## src/rtl/cu_pkg.sv

```systemverilog
// rtl/cu_pkg.sv - shared opcodes, state encoding and datapath select codes for control_unit_ws
package cu_pkg;

    localparam logic [7:0] OP_LDA_IMM = 8'h86;
    localparam logic [7:0] OP_LDA_DIR = 8'h87;
    localparam logic [7:0] OP_LDB_IMM = 8'h88;
    localparam logic [7:0] OP_LDB_DIR = 8'h89;
    localparam logic [7:0] OP_STA_DIR = 8'h96;
    localparam logic [7:0] OP_STB_DIR = 8'h97;
    localparam logic [7:0] OP_ADD_AB  = 8'h42;
    localparam logic [7:0] OP_SUB_AB  = 8'h43;
    localparam logic [7:0] OP_AND_AB  = 8'h44;
    localparam logic [7:0] OP_OR_AB   = 8'h45;
    localparam logic [7:0] OP_INCA    = 8'h46;
    localparam logic [7:0] OP_INCB    = 8'h47;
    localparam logic [7:0] OP_DECA    = 8'h48;
    localparam logic [7:0] OP_DECB    = 8'h49;
    localparam logic [7:0] OP_BRA     = 8'h20;
    localparam logic [7:0] OP_BMI     = 8'h21;
    localparam logic [7:0] OP_BPL     = 8'h22;
    localparam logic [7:0] OP_BEQ     = 8'h23;
    localparam logic [7:0] OP_BNE     = 8'h24;
    localparam logic [7:0] OP_BVS     = 8'h25;
    localparam logic [7:0] OP_BVC     = 8'h26;
    localparam logic [7:0] OP_BCS     = 8'h27;
    localparam logic [7:0] OP_BCC     = 8'h28;

    localparam logic [3:0] S_IDLE = 4'd0;
    localparam logic [3:0] S_F0   = 4'd1;
    localparam logic [3:0] S_F1   = 4'd2;
    localparam logic [3:0] S_F2   = 4'd3;
    localparam logic [3:0] S_D3   = 4'd4;
    localparam logic [3:0] S_E4   = 4'd5;
    localparam logic [3:0] S_E5   = 4'd6;
    localparam logic [3:0] S_E6   = 4'd7;
    localparam logic [3:0] S_E7   = 4'd8;
    localparam logic [3:0] S_HALT = 4'd9;

    typedef enum logic [2:0] {
        CLS_LD_IMM,
        CLS_LD_DIR,
        CLS_ST_DIR,
        CLS_ALU2,
        CLS_ALU1,
        CLS_BRANCH,
        CLS_ILLEGAL
    } iclass_t;

    localparam logic [2:0] ALU_ADD = 3'b000;
    localparam logic [2:0] ALU_SUB = 3'b001;
    localparam logic [2:0] ALU_AND = 3'b010;
    localparam logic [2:0] ALU_OR  = 3'b011;
    localparam logic [2:0] ALU_INC = 3'b100;
    localparam logic [2:0] ALU_DEC = 3'b101;

    localparam logic [1:0] BUS1_PC   = 2'b00;
    localparam logic [1:0] BUS1_A    = 2'b01;
    localparam logic [1:0] BUS1_B    = 2'b10;
    localparam logic [1:0] BUS2_ALU  = 2'b00;
    localparam logic [1:0] BUS2_BUS1 = 2'b01;
    localparam logic [1:0] BUS2_MEM  = 2'b10;

    localparam int CCR_N = 3;
    localparam int CCR_Z = 2;
    localparam int CCR_V = 1;
    localparam int CCR_C = 0;

endpackage

```

## src/rtl/cu_opcode_decode.sv

```systemverilog
// rtl/cu_opcode_decode.sv - combinational opcode classifier and branch-condition evaluator
module cu_opcode_decode
    import cu_pkg::*;
(
    input  logic [7:0] ir,
    input  logic [3:0] ccr,
    output iclass_t    iclass,
    output logic       tgt_b,
    output logic [2:0] alu_sel,
    output logic       br_taken
);

    always_comb begin
        iclass   = CLS_ILLEGAL;
        tgt_b    = 1'b0;
        alu_sel  = ALU_ADD;
        br_taken = 1'b0;
        case (ir)
            OP_LDA_IMM: iclass = CLS_LD_IMM;
            OP_LDB_IMM: begin iclass = CLS_LD_IMM; tgt_b = 1'b1; end
            OP_LDA_DIR: iclass = CLS_LD_DIR;
            OP_LDB_DIR: begin iclass = CLS_LD_DIR; tgt_b = 1'b1; end
            OP_STA_DIR: iclass = CLS_ST_DIR;
            OP_STB_DIR: begin iclass = CLS_ST_DIR; tgt_b = 1'b1; end
            OP_ADD_AB:  begin iclass = CLS_ALU2; alu_sel = ALU_ADD; end
            OP_SUB_AB:  begin iclass = CLS_ALU2; alu_sel = ALU_SUB; end
            OP_AND_AB:  begin iclass = CLS_ALU2; alu_sel = ALU_AND; end
            OP_OR_AB:   begin iclass = CLS_ALU2; alu_sel = ALU_OR;  end
            OP_INCA:    begin iclass = CLS_ALU1; alu_sel = ALU_INC; end
            OP_INCB:    begin iclass = CLS_ALU1; alu_sel = ALU_INC; tgt_b = 1'b1; end
            OP_DECA:    begin iclass = CLS_ALU1; alu_sel = ALU_DEC; end
            OP_DECB:    begin iclass = CLS_ALU1; alu_sel = ALU_DEC; tgt_b = 1'b1; end
            OP_BRA:     begin iclass = CLS_BRANCH; br_taken = 1'b1; end
            OP_BMI:     begin iclass = CLS_BRANCH; br_taken = ccr[CCR_N]; end
            OP_BPL:     begin iclass = CLS_BRANCH; br_taken = ~ccr[CCR_N]; end
            OP_BEQ:     begin iclass = CLS_BRANCH; br_taken = ccr[CCR_Z]; end
            OP_BNE:     begin iclass = CLS_BRANCH; br_taken = ~ccr[CCR_Z]; end
            OP_BVS:     begin iclass = CLS_BRANCH; br_taken = ccr[CCR_V]; end
            OP_BVC:     begin iclass = CLS_BRANCH; br_taken = ~ccr[CCR_V]; end
            OP_BCS:     begin iclass = CLS_BRANCH; br_taken = ccr[CCR_C]; end
            OP_BCC:     begin iclass = CLS_BRANCH; br_taken = ~ccr[CCR_C]; end
            default:    iclass = CLS_ILLEGAL;
        endcase
    end

endmodule

```

## src/rtl/control_unit_ws.sv

```systemverilog
// rtl/control_unit_ws.sv - Moore fetch/decode/execute sequencer with memory wait states
module control_unit_ws
    import cu_pkg::*;
#(
    parameter bit WAIT_EN         = 1'b1,
    parameter bit HALT_ON_ILLEGAL = 1'b1
) (
    input  logic       clk,
    input  logic       reset,
    input  logic [7:0] IR,
    input  logic [3:0] CCR_Result,
    input  logic       mem_ready,
    output logic [2:0] ALU_Sel,
    output logic [1:0] Bus1_Sel,
    output logic [1:0] Bus2_Sel,
    output logic       IR_Load,
    output logic       MAR_Load,
    output logic       PC_Load,
    output logic       PC_Inc,
    output logic       A_Load,
    output logic       B_Load,
    output logic       CCR_Load,
    output logic       write,
    output logic       halted
);

    logic [3:0] state_q, state_d;
    iclass_t    cls_q, cls_d;
    logic       tgt_b_q, tgt_b_d;
    logic [2:0] alu_q, alu_d;
    logic       taken_q, taken_d;

    iclass_t    dec_cls;
    logic       dec_tgt_b;
    logic [2:0] dec_alu;
    logic       dec_taken;

    logic       stall;
    logic       rd_state;
    logic       ir_ld, mar_ld, pc_ld, pc_inc, a_ld, b_ld, ccr_ld;
    logic [1:0] tgt_bus1;

    cu_opcode_decode u_decode (
        .ir       (IR),
        .ccr      (CCR_Result),
        .iclass   (dec_cls),
        .tgt_b    (dec_tgt_b),
        .alu_sel  (dec_alu),
        .br_taken (dec_taken)
    );

    assign stall    = WAIT_EN & ~mem_ready;
    assign tgt_bus1 = tgt_b_q ? BUS1_B : BUS1_A;

    // Decode results are captured in D3 so execute states never look at IR or CCR_Result.
    always_comb begin
        state_d = state_q;
        cls_d   = cls_q;
        tgt_b_d = tgt_b_q;
        alu_d   = alu_q;
        taken_d = taken_q;
        case (state_q)
            S_IDLE: state_d = S_F0;
            S_F0:   state_d = S_F1;
            S_F1:   state_d = S_F2;
            S_F2:   if (!stall) state_d = S_D3;
            S_D3: begin
                cls_d   = dec_cls;
                tgt_b_d = dec_tgt_b;
                alu_d   = dec_alu;
                taken_d = dec_taken;
                if (dec_cls == CLS_ILLEGAL)
                    state_d = HALT_ON_ILLEGAL ? S_HALT : S_F0;
                else
                    state_d = S_E4;
            end
            S_E4: begin
                case (cls_q)
                    CLS_LD_IMM, CLS_LD_DIR, CLS_ST_DIR: state_d = S_E5;
                    CLS_BRANCH: state_d = taken_q ? S_E5 : S_F0;
                    default:    state_d = S_F0;
                endcase
            end
            S_E5: begin
                if (cls_q == CLS_BRANCH) begin
                    if (!stall) state_d = S_F0;
                end else begin
                    state_d = S_E6;
                end
            end
            S_E6:   if (!stall) state_d = (cls_q == CLS_LD_IMM) ? S_F0 : S_E7;
            S_E7:   if (!stall) state_d = S_F0;
            S_HALT: state_d = S_HALT;
            default: state_d = S_IDLE;
        endcase
    end

    always_comb begin
        ALU_Sel  = ALU_ADD;
        Bus1_Sel = BUS1_PC;
        Bus2_Sel = BUS2_ALU;
        write    = 1'b0;
        halted   = 1'b0;
        rd_state = 1'b0;
        ir_ld    = 1'b0;
        mar_ld   = 1'b0;
        pc_ld    = 1'b0;
        pc_inc   = 1'b0;
        a_ld     = 1'b0;
        b_ld     = 1'b0;
        ccr_ld   = 1'b0;
        case (state_q)
            S_F0: begin Bus1_Sel = BUS1_PC; Bus2_Sel = BUS2_BUS1; mar_ld = 1'b1; end
            S_F1: pc_inc = 1'b1;
            S_F2: begin Bus2_Sel = BUS2_MEM; ir_ld = 1'b1; rd_state = 1'b1; end
            S_E4: begin
                case (cls_q)
                    CLS_ALU2: begin
                        Bus1_Sel = BUS1_B;
                        ALU_Sel  = alu_q;
                        a_ld     = 1'b1;
                        ccr_ld   = 1'b1;
                    end
                    CLS_ALU1: begin
                        Bus1_Sel = tgt_bus1;
                        ALU_Sel  = alu_q;
                        a_ld     = ~tgt_b_q;
                        b_ld     = tgt_b_q;
                        ccr_ld   = 1'b1;
                    end
                    CLS_BRANCH: begin
                        if (taken_q) begin
                            Bus2_Sel = BUS2_BUS1;
                            mar_ld   = 1'b1;
                        end else begin
                            pc_inc = 1'b1;
                        end
                    end
                    default: begin Bus2_Sel = BUS2_BUS1; mar_ld = 1'b1; end
                endcase
            end
            S_E5: begin
                if (cls_q == CLS_BRANCH) begin
                    Bus2_Sel = BUS2_MEM;
                    pc_ld    = 1'b1;
                    rd_state = 1'b1;
                end else begin
                    pc_inc = 1'b1;
                end
            end
            S_E6: begin
                Bus2_Sel = BUS2_MEM;
                rd_state = 1'b1;
                if (cls_q == CLS_LD_IMM) begin
                    a_ld = ~tgt_b_q;
                    b_ld = tgt_b_q;
                end else begin
                    mar_ld = 1'b1;
                end
            end
            S_E7: begin
                if (cls_q == CLS_ST_DIR) begin
                    Bus1_Sel = tgt_bus1;
                    write    = 1'b1;
                end else begin
                    Bus2_Sel = BUS2_MEM;
                    rd_state = 1'b1;
                    a_ld     = ~tgt_b_q;
                    b_ld     = tgt_b_q;
                end
            end
            S_HALT: halted = 1'b1;
            default: ;
        endcase
    end

    // A read waiting on memory keeps its selects but must not commit anything.
    assign IR_Load  = ir_ld  & ~(rd_state & stall);
    assign MAR_Load = mar_ld & ~(rd_state & stall);
    assign PC_Load  = pc_ld  & ~(rd_state & stall);
    assign PC_Inc   = pc_inc & ~(rd_state & stall);
    assign A_Load   = a_ld   & ~(rd_state & stall);
    assign B_Load   = b_ld   & ~(rd_state & stall);
    assign CCR_Load = ccr_ld & ~(rd_state & stall);

    always_ff @(posedge clk or negedge reset) begin
        if (!reset) begin
            state_q <= S_IDLE;
            cls_q   <= CLS_ILLEGAL;
            tgt_b_q <= 1'b0;
            alu_q   <= ALU_ADD;
            taken_q <= 1'b0;
        end else begin
            state_q <= state_d;
            cls_q   <= cls_d;
            tgt_b_q <= tgt_b_d;
            alu_q   <= alu_d;
            taken_q <= taken_d;
        end
    end

endmodule

```

## config.mk

```make
export PLATFORM = asap7
export DESIGN_NAME = control_unit_ws
export DESIGN_NICKNAME = d
export VERILOG_FILES = /design/src/rtl/cu_pkg.sv /design/src/rtl/cu_opcode_decode.sv /design/src/rtl/control_unit_ws.sv
export SDC_FILE = /design/constraint.sdc
export NUM_CORES = 1
export LEC_CHECK = 0
export ABC_CLOCK_PERIOD_IN_PS = 220
export BUFFER_PORTS_ARGS = -buffer_cell BUFx3_ASAP7_75t_R
export CORE_MARGIN = 1.5
export CORE_UTILIZATION = 56
export CORNER = BC
export CTS_CLUSTER_SIZE = 10
export DETAILED_ROUTE_END_ITERATION = 10
export PLACE_DENSITY = 0.82
export SYNTH_ARGS = -nofsm -noshare
export SYNTH_HDL_FRONTEND = slang
export SYNTH_SLANG_ARGS = --single-unit
```

## constraint.sdc

```tcl
# times in ps, capacitances in fF
create_clock -name clk -period 220 [get_ports clk]
set_input_delay 44 -clock clk [delete_from_list [all_inputs] [get_ports clk]]
set_output_delay 44 -clock clk [all_outputs]
set_load 2 [all_outputs]
```

==> metrics.csv <==
metric,value,unit
startpoint,state_q[1],
peakVddDrop,0.0225,V
stdcell_area,27.4,um^2
place_inst,261,
grt_usage,0.0773,
first_iter_violations,59,
place_congestion,0.537,
start_util,0.585,
hpwl,377,um
dr_wl_m4,76,um
pwr-share-comb,0.767,
crit_required,176,ps
grt_pass1_wl,801,um
cp_top_family,simple AND/OR/NAND/NOR gates,
antennaDiodeCount,0,
rsz0062_at_grt,true,
crit_top_cell,BUFx3,
synth_top_area_cell,DFFASRHQNx1,
grt_max_degree,13,
die_y,8.91,um
synth-seq-cells,12,
clockBufferDepth,2,
synth_cell_type_count,37,
slew_headroom,0.848,
setup_ws,-30.5,ps
grt-ovfl-total,0,
root_buffer,BUFx2,
synth_top_area_share,0.233,
reg2reg_from,state_q[0],
ant_nets,0,
worstReg2RegEnd,state_q[2],
fillCellCount,144,
crit_path_end_kind,primary output,
finalMaxSlewViolations,0,
reg2reg_depth,9,
synthToLayoutAreaGrowth,40.2,%
nets,258,
clkTransAtPathRegs,17,ps
io_pins,31,
cts_tree,built,
drcViolationCount,0,
grt_pass1_vias,1762,
critPathLaunchType,register,
cts_sinks,12,
fmax,3990,MHz
htreeDepth,1,
port_buffers,30,
cap_violations,0,
numCtsBuffers,3,
critPathMaxStageDelay,51,ps
synth-async-reset-ratio,1.00,
dr_total_vias,1954,
viasPerCell,6.88,
core-area,33.4,um^2
r2r_slack,23,ps
place_area,24.4,um^2
criticalPathCategory,reg2out,
seq_area_frac_synth,0.233,
status,"finished, violations left",
layout_min_cycle_time,251,ps
setup_violations,15,
drt-pass1-iter-count,4,
power_density,33700,mW/mm^2
cp_slowest_cell,DFFASRHQNx1,
worst_pin_slew,48.7,ps
fp.dieW,8.91,um
pwr-share-clk,0.071,
timing.critical_path.fanout_max,3,
min_path_type,in2async,
routed_wl,527,um
die_area,79.3,um^2
skew,2.48,ps
power_frac_seq,0.162,
finalSetupTns,-221,ps
timing.final.crit_share,1.14,
postCtsHoldBufs,0,
switching_share,0.413,
pre_cts_slack,2.66,ps
hold_viol,0,
p_leak,18.0,nW
intPower,0.542,mW
rows,21,
layout.cells.non_filler,284,
wl_m3,267,um
synthTopCellsByArea,"DFFASRHQNx1 23%, AND3x1 8.5%, INVx1 4.9%, OR3x1 4.9%, OA21x2 4.2%",
violations,setup timing,
hold_slack,8.53,ps
post_drt_wl_per_cell,1.86,um
path_buf_inv,3,
m2_length,163,um
power_switching,0.382,mW
yosys_warnings,1,
worstSetupEndpoint,A_Load,
layout-drive-gt1-share,0.488,
critical_path.cell_chain,"BUFx3, INVx2, AND4x1, AND2x2, OA31x2, NOR2x2, BUFx3",
cp.depth,7,
clock_latency,31,ps
crit_arrival,207,ps
syn_area,19.5,um^2
avgSynthCellArea,0.115,um^2
postLayoutCoreUtil,0.821,
power,0.924,mW
synthFlopType,DFFASRHQNx1,
synthCells,170,
[metal layers]
| layer | track usage | vias up | part of all wire |
|---|---|---|---|
| M1 | - | 739 | - |
| M2 | 0.156 | 1022 | 0.31 |
| M3 | 0.169 | 176 | 0.51 |
| M4 | 0.0234 | 17 | 0.14 |
| M5 | 0.0257 | 0 | 0.036 |
| M6 | 0 | 0 | 0 |
| M7 | 0 | - | 0 |
[timing repair]
action,in CTS,in global routing
gates cloned,0,0
pin swaps,14,7
hold endpoints to repair,0,0
setup buffers,15,4
endpoints found under the setup margin,13,14
resized for setup,8,11
[how the worst min path moves through the flow]
stage,start,to,slack [ps],depth (start not counted)
2_1_floorplan,reset,cls_q[1],18,0
3_3_place_gp,taken_q,taken_q,43,1
3_5_place_dp,taken_q,taken_q,44,1
4_1_cts,reset,alu_q[0],8,1
5_1_grt,reset,cls_q[0],7,1
6_report,reset,tgt_b_q,9,1
[cell usage after synthesis, types with 2 or more instances]
cell          n
AND2x2        7
AND3x1       19
AND4x1        7
AO21x1        8
AO221x1       3
AO32x1        3
AOI21x1       3
AOI22x1       4
BUFx2         3
BUFx3         4
BUFx4f        2
BUFx6f        3
DFFASRHQNx1  12
INVx1        22
NAND2x1       9
NOR2x1        5
NOR2x2        2
OA211x2       4
OA21x2        8
OA22x2        2
OAI21x1       2
OR2x2         7
OR3x1        11
OR4x1         5
OR5x1         3
[state kept, by name, summed over array words and instances, names as in the netlist]
register,flops
state_q,4
cls_q,3
tgt_b_q,1
alu_q,3
taken_q,1
[cells in the final DEF (no fill, tap or decap), types with 3 or more instances in the layout]
cell         count
AND2x2           6
AND3x1          17
AND4x1           7
AO21x1           7
AO221x1          3
AO32x1           3
AOI21x1          3
AOI22x1          4
BUFx2            3
BUFx3           58
BUFx6f          11
DFFASRHQNx1     12
INVx1           19
INVx2            3
NAND2x1          8
NOR2x1           5
OA211x2          4
OA21x2           8
OR2x2            7
OR3x1           11
OR4x1            5
OR5x1            3
TIEHIx1         12
[cells by family (layout without fill, tap and decap cells)]
| logic type | after synthesis | after routing | share of synthesized area |
|---|---|---|---|
| AOI/OAI and AO/OA | 43 | 43 | 0.264 |
| other | 1 | 12 | 0.00224 |
| and+or+nand+nor | 76 | 76 | 0.363 |
| DFF | 12 | 12 | 0.233 |
| buffers and inverters | 36 | 97 | 0.120 |
| xor gates and xnor gates | 2 | 2 | 0.0179 |
[power by group through the flow]
stage               sequential (mW)  combinational, mW  clock [mW]
floorplan                     0.150              0.406           0
global placement              0.168              0.522           0
detailed placement            0.168              0.528           0
CTS                           0.151              0.636      0.0667
global route                  0.151              0.727      0.0694
finish                        0.150              0.708      0.0656
[final cells by class]
type                            count  area, um^2  share of cell area
Tie cell                           12       0.525              0.0192
Inverter                           24        1.17              0.0426
Clock buffer                        4       0.394              0.0144
Multi-Input combinational cell    121        12.9               0.469
Sequential cell                    12        4.55               0.166
Tap cell                           42        1.22              0.0447
Timing Repair Buffer               69        6.68               0.244
[worst register-to-register path: cells and delay by family, from the launching register on]
family	cells	stage delay [ps]
flops	1	43
compound gates	4	85
buf+inv	5	66
(Power assumes the default switching activity.)
